### src/rtl/note_pkg.sv
// Shared definitions for the note scan scheduler.
//   - PS/2 set-2 scan codes for the seven natural notes, plus the Esc,
//     break-prefix, extended-prefix and blank codes.
//   - Mode encodings presented on the scheduler's mode output.
//   - is_note(): true when a byte is one of the seven note codes.
package note_pkg;

   localparam logic [7:0] NOTE_C     = 8'h23;
   localparam logic [7:0] NOTE_D     = 8'h2D;
   localparam logic [7:0] NOTE_E     = 8'h3A;
   localparam logic [7:0] NOTE_F     = 8'h2B;
   localparam logic [7:0] NOTE_G     = 8'h1B;
   localparam logic [7:0] NOTE_A     = 8'h4B;
   localparam logic [7:0] NOTE_B     = 8'h21;
   localparam logic [7:0] KEY_ESC    = 8'h76;
   localparam logic [7:0] KEY_BRK    = 8'hF0;
   localparam logic [7:0] KEY_EXT    = 8'hE0;
   localparam logic [7:0] CODE_BLANK = 8'h00;

   localparam logic [1:0] MODE_IDLE      = 2'd0;
   localparam logic [1:0] MODE_LIVE      = 2'd1;
   localparam logic [1:0] MODE_PLAY_NOTE = 2'd2;
   localparam logic [1:0] MODE_PLAY_GAP  = 2'd3;

   function automatic logic is_note(input logic [7:0] code);
      case (code)
         NOTE_C, NOTE_D, NOTE_E, NOTE_F,
         NOTE_G, NOTE_A, NOTE_B: is_note = 1'b1;
         default:                is_note = 1'b0;
      endcase
   endfunction

endpackage

### src/rtl/note_song_rom.sv
// Demo melody ROM for the note scan scheduler.
//   idx  in  4  melody index
//   code out 8  note scan code at idx; BLANK for idx >= SONG_LEN
// Purely combinational so the scheduler's pending code follows idx directly.
module note_song_rom
   import note_pkg::*;
#(
   parameter int SONG_LEN = 16
) (
   input  logic [3:0] idx,
   output logic [7:0] code
);

   logic [7:0] rom_code;

   always_comb begin
      rom_code = CODE_BLANK;
      case (idx)
         4'd0:  rom_code = NOTE_C;
         4'd1:  rom_code = NOTE_D;
         4'd2:  rom_code = NOTE_E;
         4'd3:  rom_code = NOTE_F;
         4'd4:  rom_code = NOTE_G;
         4'd5:  rom_code = NOTE_A;
         4'd6:  rom_code = NOTE_B;
         4'd7:  rom_code = NOTE_C;   // C on the ledger line
         4'd8:  rom_code = NOTE_C;
         4'd9:  rom_code = NOTE_B;
         4'd10: rom_code = NOTE_A;
         4'd11: rom_code = NOTE_G;
         4'd12: rom_code = NOTE_F;
         4'd13: rom_code = NOTE_E;
         4'd14: rom_code = NOTE_D;
         4'd15: rom_code = NOTE_C;
         default: rom_code = CODE_BLANK;
      endcase
   end

   // A shorter song reads blank past its end.
   assign code = (int'(idx) < SONG_LEN) ? rom_code : CODE_BLANK;

endmodule

### src/rtl/note_scan_scheduler.sv
// Chooses the note code that drives the note/staff display scan input,
// from live PS/2 key bytes or a looping demo melody, and commits changes
// only on the frame tick so a note never changes mid-frame.
//   clk_100MHz   in   1  system clock
//   reset        in   1  asynchronous active-high reset
//   vsync        in   1  display vsync, active-high, clk_100MHz domain
//   kbd_code     in   8  PS/2 byte from the receiver
//   kbd_valid    in   1  one-cycle strobe qualifying kbd_code
//   play_toggle  in   1  one-cycle strobe: start/stop demo playback
//   scan         out  8  committed code for the display
//   mode         out  2  0 IDLE, 1 LIVE, 2 PLAY_NOTE, 3 PLAY_GAP
//   note_idx     out  4  current melody index
//   busy         out  1  high while playing (PLAY_NOTE or PLAY_GAP)
module note_scan_scheduler
   import note_pkg::*;
#(
   parameter int SONG_LEN     = 16,
   parameter int HOLD_FRAMES  = 30,
   parameter int GAP_FRAMES   = 4,
   parameter int IDLE_TIMEOUT = 600
) (
   input  logic       clk_100MHz,
   input  logic       reset,
   input  logic       vsync,
   input  logic [7:0] kbd_code,
   input  logic       kbd_valid,
   input  logic       play_toggle,
   output logic [7:0] scan,
   output logic [1:0] mode,
   output logic [3:0] note_idx,
   output logic       busy
);

   localparam int FMAX   = (HOLD_FRAMES > GAP_FRAMES) ? HOLD_FRAMES : GAP_FRAMES;
   localparam int FCNT_W = (FMAX > 1) ? $clog2(FMAX) : 1;
   localparam int ICNT_W = (IDLE_TIMEOUT > 1) ? $clog2(IDLE_TIMEOUT + 1) : 1;

   localparam logic [FCNT_W-1:0] HOLD_LAST = FCNT_W'((HOLD_FRAMES > 0) ? HOLD_FRAMES - 1 : 0);
   localparam logic [FCNT_W-1:0] GAP_LAST  = FCNT_W'((GAP_FRAMES  > 0) ? GAP_FRAMES  - 1 : 0);
   localparam logic [ICNT_W-1:0] IDLE_LAST = ICNT_W'((IDLE_TIMEOUT > 0) ? IDLE_TIMEOUT - 1 : 0);
   localparam logic [ICNT_W-1:0] IDLE_MAX  = '1;
   localparam logic [3:0]        SONG_LAST = 4'((SONG_LEN > 0) ? SONG_LEN - 1 : 0);

   logic              vsync_p1;
   logic              ftick;
   logic              brk;
   logic [7:0]        key_code;      // code shown when not playing
   logic [FCNT_W-1:0] fcnt;
   logic [ICNT_W-1:0] idle_cnt;

   logic [1:0]        mode_n;
   logic [3:0]        idx_n;
   logic [FCNT_W-1:0] fcnt_n;
   logic [ICNT_W-1:0] idle_n;
   logic [7:0]        key_code_n;
   logic [7:0]        rom_code;
   logic [7:0]        pend;
   logic [3:0]        idx_adv;

   logic is_brk, is_ext, data_byte;
   logic press_note, press_esc, release_held;
   logic toggle, no_input;

   note_song_rom #(
      .SONG_LEN (SONG_LEN)
   ) u_rom (
      .idx  (note_idx),
      .code (rom_code)
   );

   // ---- frame tick: rising edge of vsync ----
   assign ftick = vsync & ~vsync_p1;

   // ---- key decode ----
   // E0 is simply dropped so the byte after it decodes as a normal key.
   assign is_brk       = kbd_valid && (kbd_code == KEY_BRK);
   assign is_ext       = kbd_valid && (kbd_code == KEY_EXT);
   assign data_byte    = kbd_valid && !is_brk && !is_ext;
   assign press_note   = data_byte && !brk && is_note(kbd_code);
   assign press_esc    = data_byte && !brk && (kbd_code == KEY_ESC);
   assign release_held = data_byte && brk && (mode == MODE_LIVE) && (kbd_code == key_code);

   // Keyboard activity in the same cycle swallows the toggle.
   assign toggle   = play_toggle && !kbd_valid;
   assign no_input = !kbd_valid && !play_toggle;

   assign idx_adv = (note_idx == SONG_LAST) ? 4'd0 : note_idx + 4'd1;

   // Code that the next frame tick will commit.
   always_comb begin
      case (mode)
         MODE_PLAY_NOTE: pend = rom_code;
         MODE_PLAY_GAP:  pend = CODE_BLANK;
         default:        pend = key_code;
      endcase
   end

   // ---- mode FSM and frame counter ----
   always_comb begin
      mode_n     = mode;
      idx_n      = note_idx;
      fcnt_n     = fcnt;
      key_code_n = key_code;

      if (press_note) begin
         // A note press preempts anything, including playback.
         mode_n     = MODE_LIVE;
         key_code_n = kbd_code;
         idx_n      = 4'd0;
         fcnt_n     = '0;
      end else if (press_esc) begin
         mode_n     = MODE_IDLE;
         key_code_n = KEY_ESC;
         idx_n      = 4'd0;
         fcnt_n     = '0;
      end else if (release_held) begin
         mode_n     = MODE_IDLE;
         key_code_n = CODE_BLANK;
      end else if (toggle) begin
         case (mode)
            MODE_IDLE: begin
               mode_n = MODE_PLAY_NOTE;
               idx_n  = 4'd0;
               fcnt_n = '0;
            end
            MODE_PLAY_NOTE, MODE_PLAY_GAP: begin
               mode_n     = MODE_IDLE;
               key_code_n = CODE_BLANK;
               idx_n      = 4'd0;
               fcnt_n     = '0;
            end
            default: ;   // LIVE ignores the toggle
         endcase
      end else if (ftick) begin
         case (mode)
            MODE_IDLE: begin
               if ((IDLE_TIMEOUT != 0) && no_input && (idle_cnt == IDLE_LAST)) begin
                  mode_n = MODE_PLAY_NOTE;
                  idx_n  = 4'd0;
                  fcnt_n = '0;
               end
            end
            MODE_PLAY_NOTE: begin
               if (fcnt == HOLD_LAST) begin
                  fcnt_n = '0;
                  if (GAP_FRAMES == 0) begin
                     idx_n = idx_adv;
                  end else begin
                     mode_n = MODE_PLAY_GAP;
                  end
               end else begin
                  fcnt_n = fcnt + 1'b1;
               end
            end
            MODE_PLAY_GAP: begin
               if (fcnt == GAP_LAST) begin
                  mode_n = MODE_PLAY_NOTE;
                  idx_n  = idx_adv;
                  fcnt_n = '0;
               end else begin
                  fcnt_n = fcnt + 1'b1;
               end
            end
            default: ;
         endcase
      end
   end

   // ---- idle counter: any input or leaving IDLE clears it; saturates ----
   always_comb begin
      idle_n = idle_cnt;
      if (!no_input || (mode_n != MODE_IDLE)) begin
         idle_n = '0;
      end else if (ftick && (idle_cnt != IDLE_MAX)) begin
         idle_n = idle_cnt + 1'b1;
      end
   end

   // ---- state and output registers ----
   always_ff @(posedge clk_100MHz or posedge reset) begin
      if (reset) begin
         vsync_p1 <= 1'b0;
         brk      <= 1'b0;
         key_code <= CODE_BLANK;
         fcnt     <= '0;
         idle_cnt <= '0;
         mode     <= MODE_IDLE;
         note_idx <= 4'd0;
         busy     <= 1'b0;
         scan     <= CODE_BLANK;
      end else begin
         vsync_p1 <= vsync;
         if (is_brk) begin
            brk <= 1'b1;
         end else if (data_byte) begin
            brk <= 1'b0;
         end
         key_code <= key_code_n;
         fcnt     <= fcnt_n;
         idle_cnt <= idle_n;
         mode     <= mode_n;
         note_idx <= idx_n;
         busy     <= mode_n[1];
         // Commit uses pend from before this cycle's FSM update.
         if (ftick) begin
            scan <= pend;
         end
      end
   end

endmodule
### config.mk
export PLATFORM = ihp-sg13g2
export DESIGN_NAME = note_scan_scheduler
export DESIGN_NICKNAME = d
export VERILOG_FILES = /design/src/rtl/note_pkg.sv /design/src/rtl/note_song_rom.sv /design/src/rtl/note_scan_scheduler.sv
export SDC_FILE = /design/constraint.sdc
export NUM_CORES = 1
export LEC_CHECK = 0
export ABC_CLOCK_PERIOD_IN_PS = 2000
export BUFFER_PORTS_ARGS = -buffer_cell sg13g2_buf_4
export CAP_MARGIN = 15
export CORE_AREA = 18 18 106 109
export DETAILED_ROUTE_END_ITERATION = 16
export DIE_AREA = 0 0 124 127
export MAX_ROUTING_LAYER = Metal4
export PLACE_DENSITY = 0.85
export REMOVE_ABC_BUFFERS = 1
export SYNTH_ARGS = -nofsm -noshare
export SYNTH_HDL_FRONTEND = slang
export SYNTH_HIERARCHICAL = 1
export SYNTH_SLANG_ARGS = --single-unit
### constraint.sdc
create_clock -name clk_100MHz -period 2 [get_ports clk_100MHz]
set_input_delay 0.6 -clock clk_100MHz [delete_from_list [all_inputs] [get_ports clk_100MHz]]
set_output_delay 0.6 -clock clk_100MHz [all_outputs]
set_load 0.01 [all_outputs]
Yosys cells after proc, flatten, opt, wreduce, memory -nomap -nowiden
Memories as Yosys holds them, arrays and structs flattened.
Index checks and enable logic that the tools add are counted.

operators by class
  reductions and logical operators = 36
  muxes and demuxes = 41
  add/subtract/negate cells = 3
  eq/ne operators = 23
  bitwise operators = 2

operators by type and width
  operator                                                          number
  5-bit two-way mux                                                 9
  8-bit by 6-bit == test with 1-bit output (second input constant)  5
  8-bit two-way mux                                                 5
  4-bit two-way mux                                                 9
  10-bit two-way mux                                                2
  8-bit by 7-bit == test with 1-bit output (second input constant)  2
  8-bit == test (second input constant)                             2
  2-bit two-way mux                                                 8
  8-bit one-hot mux with 2 select lines                             1
  5-bit one-hot mux with 3 select lines                             1
  1-bit logical AND                                                 14
  4-bit nonzero test                                                3
  10-bit by 1-bit adder with 10-bit output (second input constant)  1
  10-bit == test (second input constant)                            1
  10-bit != test (second input constant)                            1
  5-bit != test (second input constant)                             2
  8-bit by 5-bit == test with 1-bit output (second input constant)  1
  8-bit == test                                                     1
  4-bit one-hot mux with 2 select lines                             1
  7-bit OR reduction                                                1
  1-bit zero test                                                   6
  2-bit one-hot mux with 3 select lines                             1
  6-bit AND reduction                                               1
  2-bit nonzero test                                                3
  21 further kinds                                                  24

word-level totals
  output and inout bits = 15
  memory bits (read-only) = 112
  logic and storage cells = 115
  memories = 1
  input bits = 13
  bits in registers = 40

memories
  name              words  bits a word  read ports  clocked after memory_dff  write ports  RTL line             RTL
  (name not given)  16     7            1           0                         0            note_song_rom.sv:18  case (idx)

Depth between registers and ports, before layout
Gate-level depths: netlist of the first run.

  depth after elaboration = 14
  gate-level depth with buffers = 8
  depth with buffers taken out = 6

Cells and area by module
Netlist of the first run, hierarchy kept.

by module, submodules not included
  module               times used  seq. area each (um2)  cells each  area each (um2)
  note_scan_scheduler  1           1861.6                263         4156.4
  note_song_rom        1           0.0                   26          230.4

Worst setup path after synthesis of the first run
Ideal clock, no wire load.

  path kind = input-to-reg
  start = input port kbd_code[3]
  end = register idle_cnt[9]
  library setup time = 135 ps
  path slack = 361 ps
  data arrival time = 1504 ps
  stages = 8
  cell sequence = buf_8 xor2_1 nor4_2 nand4_1 a21oi_1 o21ai_1 buf_4 nor4_2

between the ends
  longest elaborated chain between the ends = 14

ends and longest elaborated chain
  what                                                      RTL line                    RTL
  start, declared                                           note_scan_scheduler.sv:25   input logic [7:0] kbd_code,
  8-bit == test                                             note_scan_scheduler.sv:76   assign is_brk = kbd_valid && (kbd_code == KEY_BRK);
  1-bit logical AND                                         note_scan_scheduler.sv:76
  1-bit zero test                                           note_scan_scheduler.sv:78   assign data_byte = kbd_valid && !is_brk && !is_ext;
  1-bit logical AND (2 in series)                           note_scan_scheduler.sv:78
  1-bit logical AND (3 in series)                           note_scan_scheduler.sv:81   assign release_held = data_byte && brk && (mode == MODE_LIVE) && (kbd_code == key_code);
  2-bit two-way mux                                         note_scan_scheduler.sv:116  end else if (release_held) begin
  2-bit two-way mux                                         note_scan_scheduler.sv:111  end else if (press_esc) begin
  2-bit two-way mux (*)                                     note_scan_scheduler.sv:105  if (press_note) begin
  via mode_n[0]                                             note_scan_scheduler.sv:51   logic [1:0] mode_n;
  2-bit nonzero test (*)                                    note_scan_scheduler.sv:172  if (!no_input || (mode_n != MODE_IDLE)) begin
  1-bit logical OR (*)                                      note_scan_scheduler.sv:172
  10-bit two-way mux or 2-bit nonzero test (tied branches)  -
  end signal, assigned                                      note_scan_scheduler.sv:200  idle_cnt <= idle_n;
  end, declared                                             note_scan_scheduler.sv:49   logic [ICNT_W-1:0] idle_cnt;

The timed path passes the listed nets; every way through them passes the cells marked *.
A chain may end at the register's enable or synchronous reset.

Final worst setup path of the first run
  start = input port kbd_code[3]
  end = register idle_cnt[7]

between the ends
  longest elaborated chain between the ends = 14

ends and longest elaborated chain
  what                                                      RTL line
  8-bit == test                                             note_scan_scheduler.sv:76
  1-bit logical AND                                         note_scan_scheduler.sv:76
  1-bit zero test                                           note_scan_scheduler.sv:78
  1-bit logical AND (2 in series)                           note_scan_scheduler.sv:78
  1-bit logical AND (3 in series)                           note_scan_scheduler.sv:81
  2-bit two-way mux                                         note_scan_scheduler.sv:116
  2-bit two-way mux                                         note_scan_scheduler.sv:111
  2-bit two-way mux (*)                                     note_scan_scheduler.sv:105
  2-bit nonzero test (*)                                    note_scan_scheduler.sv:172
  1-bit logical OR (*)                                      note_scan_scheduler.sv:172
  10-bit two-way mux or 2-bit nonzero test (tied branches)  -

Every way passes the cells marked *; elsewhere a longest branch is shown, timed or not.

==> qor.csv, run 1 <==
metric,value,unit
cts_tree,done,
numPortBuffers,27,
io_pins,28,
powerDensity,380,nW/um^2
startpoint_type,input pin,
first_global_vias,2165,
fin_ws,0.365,ns
clock_latency,0.22,ns
gp_congestion,0.620,
clock-sinks,38,
drv_fanout,0,
min_period_over_period,0.817,
drc,0,
setup-tns-final,0,ns
crit_slowest_cell,nand4_1,
rsz0062_at_grt,false,
crit_top_cell,nor4_2,
hold_viol_final,0,
ys_warn_count,4,
drive_above_1_share,0.162,
yosysTopAreaCellShare,0.424,
antenna_left,0,
cp_cell_sequence,buf_4 -> xor2_1 -> nor4_2 -> nand4_1 -> a21oi_1 -> o21ai_1 -> buf_2 -> nor4_2,
cp_top_family,simple AND/OR/NAND/NOR gates,
grt_pass1_wl,13100,um
dr.pass1.iters,4,
initial_utilization,0.578,
cts_max_level,3,
critPathArrivalTime,1.71,ns
hold_path_end,scan[5]$_DFFE_PP0P_,
synthCells,289,
skew,0.00416,ns
fmax,0.612,GHz
crit_type,in -> reg,
worst_pin_slew,0.328,ns
via_per_inst,6.29,
drv_cap,0,
synthDistinctLibCells,35,
synth_area_leader_cell,dfrbpq_1,
fp.dieW,124,um
cts_hold_buffers,0,
total_power,1.89,mW
num_rows,23,
detail_route.wl_per_cell,22.7,um
critical_path.reg2reg.endpoint,idle_cnt[7]$_DFFE_PP0P_,
hold_start,scan[5]$_DFFE_PP0P_,
cp_slowest_stage_delay,0.21,ns
p_leak,186,nW
r2r_start,mode[0]$_DFF_PP0_,
hpwl,6160,um
worstPathMaxFanout,8,
crit_cells,8,
max_slew_margin,0.869,
period_needed,1.63,ns
ys_ff_latch,38,
synthTopCellsByArea,"dfrbpq_1 42%, o21ai_1 6.6%, nor4_2 5.5%",
yosysMostFrequentCell,dfrbpq_1,
cts_setup_buffers,0,
r2r.worst_path.cells,7,
slew_viol_final,0,
cts_root_buf,buf_4,
grt_max_degree,9,
hold_depth,2,
crit_start,kbd_code[3],
status,finished clean,
taps,0,
synth_ff_type,dfrbpq_1,
ys_top_cells_by_count,"38 x dfrbpq_1, 32 x o21ai_1, 26 x nand2_1",
cts_buffer_depth,2,
wl,7700,um
grt.total_usage,0.101,
hold_path_class,reg -> reg,
critPathBufInv,2,
cts-buffers-inserted,9,
coreArea,7600,um^2
die-height,127,um
path_clk_slew,0.04,ns
grt-ovfl-total,0,
cts_resized,0,
syn_area,4390,um^2
nets,352,
first_iter_violations,93,
yosysSeqAreaShare,0.424,
die_area,15700,um^2
antenna_cells,0,
endpoint_kind,flip-flop,
vias,2133,
setup_viol,0,
ir_drop,3.26,mV
syn_avg_cell_area,15.2,um^2
place_ws,0.144,ns
area_growth,13.3,%
fill_cells,395,
cp.required,2.08,ns
antenna_found_initial,0,
rrSetupSlack,0.47,ns
-- how the worst max path moves through the flow --
stage / end
after floorplan: idle_cnt[8]$_DFFE_PP0P_
after global placement: idle_cnt[8]$_DFFE_PP0P_
after detailed placement: idle_cnt[4]$_DFFE_PP0P_
after CTS: idle_cnt[7]$_DFFE_PP0P_
after global routing: fcnt[0]$_DFFE_PP0P_
final: idle_cnt[7]$_DFFE_PP0P_
-- report_power, final --
group / switching (mW) / internal (mW)
Clock: 0.159 / 0.167
Sequential: 0.0541 / 1.16
Combinational: 0.193 / 0.155
Total: 0.406 / 1.48
-- per-layer routing --
metal / routed length, um / global-route usage
Metal2: 4250 / 0.194
Metal3: 3220 / 0.107
Metal4: 231 / 0
Metal5: 0 / -
-- per-stage QoR --
step	cell area, um^2	hold slack [ns]	cells	utilization
after floorplan	4260	0.288	277	-
after detailed placement	4830	0.283	328	0.636
after global routing	4970	0.312	339	0.654
after CTS	4970	0.295	339	0.654
after global placement	4830	0.279	328	0.636
final	4970	0.290	339	0.654
-- cells in the final DEF (no fill, tap or decap), drive strengths merged --
master	n
or3	1
a22oi	12
nand2b	15
nand3b	4
nor2	21
nand2	26
xor2	9
xnor2	3
nand3	7
mux2	2
nor2b	11
dfrbpq	38
o21ai	32
nor3	6
and2	9
and3	2
a21o	1
or2	3
or4	3
nand4	9
inv	19
and4	3
a21oi	20
buf	60
a221oi	3
tielo	1
nor4	19
-- layout make-up --
type	instances	area [um^2]	share of cell area
Clock inverter	2	10.9	0.00219
Inverter	17	92.5	0.0186
Multi-Input combinational cell	221	2300	0.462
Timing Repair Buffer	51	572	0.115
Sequential cell	38	1860	0.375
Clock buffer	9	131	0.0263
Tie cell	1	7.26	0.00146
-- flip-flops by register name (all words and copies together), names as in the netlist --
| register | cells |
|---|---|
| brk | 1 |
| note_idx | 4 |
| scan | 8 |
| idle_cnt | 10 |
| mode | 1 |
| vsync_p1 | 1 |
| busy | 1 |
| fcnt | 5 |
| key_code | 7 |
-- kinds of logic (layout without fill, tap and decap cells) --
family	count (synthesis)	in the layout	share of synthesized area
mux	2	2	0.00869
other cells	1	1	0.00165
buf+inv	29	79	0.0509
compound gates	68	68	0.153
simple gates	139	139	0.322
flops	38	38	0.424
xor+xnor	12	12	0.0397
-- tightest hold or removal path: stages (launching register included) --
cell and delay, ns:
dfrbpq_1 0.18, nand2_1 0.04, o21ai_1 0.04
No activity file was read; power rests on OpenSTA's default activity.
==> run 2: changes to the inputs <==
ABC_CLOCK_PERIOD_IN_PS = 1530   (was 2000)
clock period = 1.53 ns   (was 2 ns; I/O delays follow)
==> qor.csv, run 2 (same netlist as run 1, synthesis figures left out) <==
metric,value,unit
hpwl,6680,um
initial_utilization,0.578,
setup_viol,0,
startpoint_type,input pin,
endpoint_kind,flip-flop,
use_metal4,0,
numPortBuffers,27,
final_cell_mix,"47 x buf_1, 40 x buf_4, 38 x dfrbpq_1",
critPathArrivalTime,1.56,ns
busiest_layer,Metal2,
drive_above_1_share,0.173,
drv_fanout,0,
cts_tree,done,
num_rows,23,
clock_latency,0.22,ns
min_period_over_period,0.954,
nets,388,
cts_setup_buffers,0,
ir_drop,3.48,mV
hold_depth,2,
area_growth,20.5,%
dp.cells,364,
drv_cap,0,
detail_route.wl_per_cell,22.3,um
crit_slowest_cell,nor4_1,
first_iter_violations,172,
grt.total_usage,0.107,
r2r_start,idle_cnt[8]$_DFFE_PP0P_,
period_needed,1.46,ns
path_clk_slew,0.04,ns
r2r.worst_path.cells,7,
vias,2343,
largest_reg_flops,10,
taps,0,
hold_viol_final,0,
antenna_cells,0,
worstPathMaxFanout,8,
io_pins,28,
powerDensity,477,nW/um^2
fin_cells,375,
p_leak,170,nW
fmax,0.685,GHz
cts_hold_buffers,0,
grt.metal3_usage,0.116,
cp_top_family,simple AND/OR/NAND/NOR gates,
setup-tns-final,0,ns
cts_resized,0,
cts-buffers-inserted,9,
critical_path.reg2reg.endpoint,note_idx[1]$_DFFE_PP0P_,
cp_slowest_stage_delay,0.23,ns
cts_root_buf,buf_4,
rrSetupSlack,0.14,ns
coreArea,7600,um^2
cp.required,1.63,ns
place_ws,-0.153,ns
wl,8350,um
fin_ws,0.0705,ns
critPathBufInv,2,
max_slew_margin,0.867,
dr.pass1.iters,4,
antenna_found_initial,0,
cts_max_level,3,
top_register,idle_cnt,
die-height,127,um
fp.dieW,124,um
antenna_left,0,
clock-sinks,38,
status,finished clean,
via_per_inst,6.25,
largest_registers,"idle_cnt: 10 flops, scan: 8 flops, key_code: 7 flops",
final_common_cell,buf_1,
worst_pin_slew,0.334,ns
cts_buffer_depth,2,
crit_cells,8,
grt_max_degree,9,
crit_start,kbd_valid,
skew,0.00675,ns
cp_cell_sequence,buf_4 -> nor4_1 -> and4_1 -> a221oi_1 -> buf_2 -> nor2_1 -> nand4_1 -> a21oi_1,
rsz0062_at_grt,false,
slew_viol_final,0,
drc,0,
hold_path_class,reg -> reg,
gp_congestion,0.609,
grt-ovfl-total,0,
grtUsagemetal2,0.202,
grt_pass1_wl,14000,um
crit_type,in -> reg,
first_global_vias,2406,
die_area,15700,um^2
endpoint,note_idx[1]$_DFFE_PP0P_,
==> run 2: changes by cell type in the layout (fill, tap and decap cells not counted), sizes merged <==
cell	delta
buf	+36
==> run 2: layer usage <==
layer | vias up | routed length, um
Metal3 | 78 | 3440
Metal4 | 0 | 343
Metal5 | - | 0
Metal1 | 1234 | -
Metal2 | 1031 | 4570
==> run 2: power breakdown <==
group          switching (mW)  internal, mW
logic                   0.268         0.230
registers              0.0656          1.52
clock network           0.218         0.219
==> run 2: worst reg2reg max path: stages, from the launching register on <==
cell and delay, ns:
dfrbpq_1 0.21, nor4_1 0.24, and4_1 0.22, a221oi_1 0.10, buf_2 0.15, nor2_1 0.10, nand4_1 0.14, a21oi_1 0.10
==> run 2: worst min path at each step <==
stage / end / slack, ns / startpoint
floorplan: scan[0]$_DFFE_PP0P_ / 0.29 / scan[0]$_DFFE_PP0P_
global placement: scan[2]$_DFFE_PP0P_ / 0.28 / scan[2]$_DFFE_PP0P_
detailed placement: scan[0]$_DFFE_PP0P_ / 0.28 / scan[0]$_DFFE_PP0P_
CTS: scan[4]$_DFFE_PP0P_ / 0.29 / scan[4]$_DFFE_PP0P_
global route: scan[1]$_DFFE_PP0P_ / 0.31 / scan[1]$_DFFE_PP0P_
finish: scan[4]$_DFFE_PP0P_ / 0.29 / scan[4]$_DFFE_PP0P_
==> run 2: layout make-up <==
| cell class | instances | area (um^2) |
|---|---|---|
| clock buffers | 9 | 131 |
| clock inverters | 2 | 10.9 |
| fillers | 396 | 2310 |
| inverters | 17 | 92.5 |
| multi-input cells | 221 | 2300 |
| flip-flops and latches | 38 | 1860 |
| tie cells | 1 | 7.26 |
| repair buffers | 87 | 887 |
==> run 2: stage by stage <==
stage | area, um^2 | hold slack, ns | utilization | power [mW]
finish | 5290 | 0.289 | 0.696 | 2.52
global route | 5290 | 0.314 | 0.696 | 2.64
CTS | 5290 | 0.294 | 0.696 | 2.53
detailed placement | 5140 | 0.283 | 0.677 | 2.10
global placement | 5140 | 0.279 | 0.677 | 2.08
floorplan | 4260 | 0.288 | - | 1.84
==> run 3: changes to the inputs <==
CELL_PAD_IN_SITES_DETAIL_PLACEMENT = 0   (was unset)
CELL_PAD_IN_SITES_GLOBAL_PLACEMENT = 1   (was unset)
CORE_AREA = 18 18 116 119   (was 18 18 106 109)
DIE_AREA = 0 0 134 137   (was 0 0 124 127)
PLACE_DENSITY = 0.86   (was 0.85)
==> qor.csv, run 3 (same netlist as run 1, synthesis figures left out) <==
metric,value,unit
status,finished clean,
setup_viol,0,
cts_tree,done,
critical_path.reg2reg.endpoint,idle_cnt[8]$_DFFE_PP0P_,
hold_path_class,reg -> reg,
cts_root_buf,buf_4,
initial_utilization,0.458,
detail_route.wl_per_cell,21.9,um
r2r.worst_path.cells,7,
grt_pass1_wl,13700,um
metal3_wirelength,3760,um
vias,2265,
largest_reg_flops,10,
startpoint_type,input pin,
cts_buffer_depth,2,
grt.total_usage,0.0897,
taps,0,
clock-sinks,38,
cts_resized,0,
final_cell_mix,"46 x buf_1, 38 x dfrbpq_1, 38 x buf_4",
via_per_inst,6.02,
drive_above_1_share,0.184,
max_slew_margin,0.876,
slew_viol_final,0,
die-height,137,um
min_period_over_period,0.931,
drc,0,
place_ws,-0.148,ns
fill_cells,556,
clock_latency,0.23,ns
wl,8240,um
numPortBuffers,27,
gp_congestion,0.575,
die_area,18400,um^2
metal2_length,4440,um
hold_depth,2,
holdWs,0.289,ns
io_pins,28,
rsz0062_at_grt,false,
fmax,0.702,GHz
path_clk_slew,0.04,ns
drv_cap,0,
endpoint_kind,flip-flop,
crit_type,in -> reg,
area_growth,22.0,%
metal4WireLength,40,um
antenna_left,0,
top_register,idle_cnt,
num_rows,26,
cts-buffers-inserted,9,
grt_max_degree,9,
skew,0.00618,ns
final_common_cell,buf_1,
antenna_cells,0,
fp.dieW,134,um
dr.pass1.iters,4,
nets,389,
rrSetupSlack,0.12,ns
first_iter_violations,107,
critPathArrivalTime,1.49,ns
p_leak,287,nW
cts_setup_buffers,0,
period_needed,1.42,ns
ir_drop,4.99,mV
cp.required,1.60,ns
first_global_vias,2381,
largest_registers,"idle_cnt: 10 flops, scan: 8 flops, key_code: 7 flops",
r2r_start,mode[0]$_DFF_PP0_,
drv_fanout,0,
hpwl,6590,um
worst_pin_slew,0.310,ns
fin_ws,0.106,ns
cts_hold_buffers,0,
powerDensity,474,nW/um^2
grt-ovfl-total,0,
coreArea,9580,um^2
worstPathMaxFanout,7,
postLayoutCoreUtil,0.559,
antenna_found_initial,0,
hold_viol_final,0,
cts_max_level,3,
hold_path_end,scan[4]$_DFFE_PP0P_,
hold_start,scan[4]$_DFFE_PP0P_,
[run 3: worst max-delay path: stages]
cell and delay (ns):
buf_4 0.07, xor2_1 0.11, nor4_2 0.15, nand4_1 0.19
a21oi_1 0.10, o21ai_1 0.10, buf_4 0.13, nor4_1 0.18
[run 3: area by class of cell]
type	instances	area (um^2)	share of cell area
multi-input cells	221	2320	0.433
repair buffers	88	931	0.174
inverters	17	92.5	0.0173
flip-flops and latches	38	1860	0.348
clock inverters	2	10.9	0.00203
clock buffers	9	131	0.0244
tie cells	1	7.26	0.00136
[run 3: worst max path at each step]
stage / slack [ns] / from / depth (start not counted) / to
global placement: -0.13 / kbd_valid / 8 / idle_cnt[8]$_DFFE_PP0P_
detailed placement: -0.15 / vsync / 9 / idle_cnt[8]$_DFFE_PP0P_
floorplan: -0.20 / kbd_valid / 6 / idle_cnt[8]$_DFFE_PP0P_
finish: 0.11 / kbd_code[3] / 8 / idle_cnt[8]$_DFFE_PP0P_
global route: 0.01 / kbd_valid / 10 / idle_cnt[8]$_DFFE_PP0P_
CTS: 0.11 / kbd_valid / 8 / idle_cnt[8]$_DFFE_PP0P_
[run 3: routing by layer]
layer / global-route usage / share of wire
Metal2: 0.157 / 0.54
Metal3: 0.107 / 0.46
Metal4: 0 / 0.0049
Metal5: - / 0
[run 3: per-stage QoR]
stage                     TNS, ns  power, mW  cell area (um^2)  cells
after floorplan             -3.41       1.84              4260    277
after global placement      -1.67       2.10              5190    365
after detailed placement    -1.82       2.11              5190    365
after CTS                       0       2.56              5330    376
after global routing            0       2.67              5350    376
final                           0       2.54              5350    376
[run 3: power breakdown]
part | internal [mW] | total [mW] | switching (mW)
registers | 1.52 | 1.59 | 0.0689
clock network | 0.219 | 0.445 | 0.226
logic | 0.236 | 0.503 | 0.267
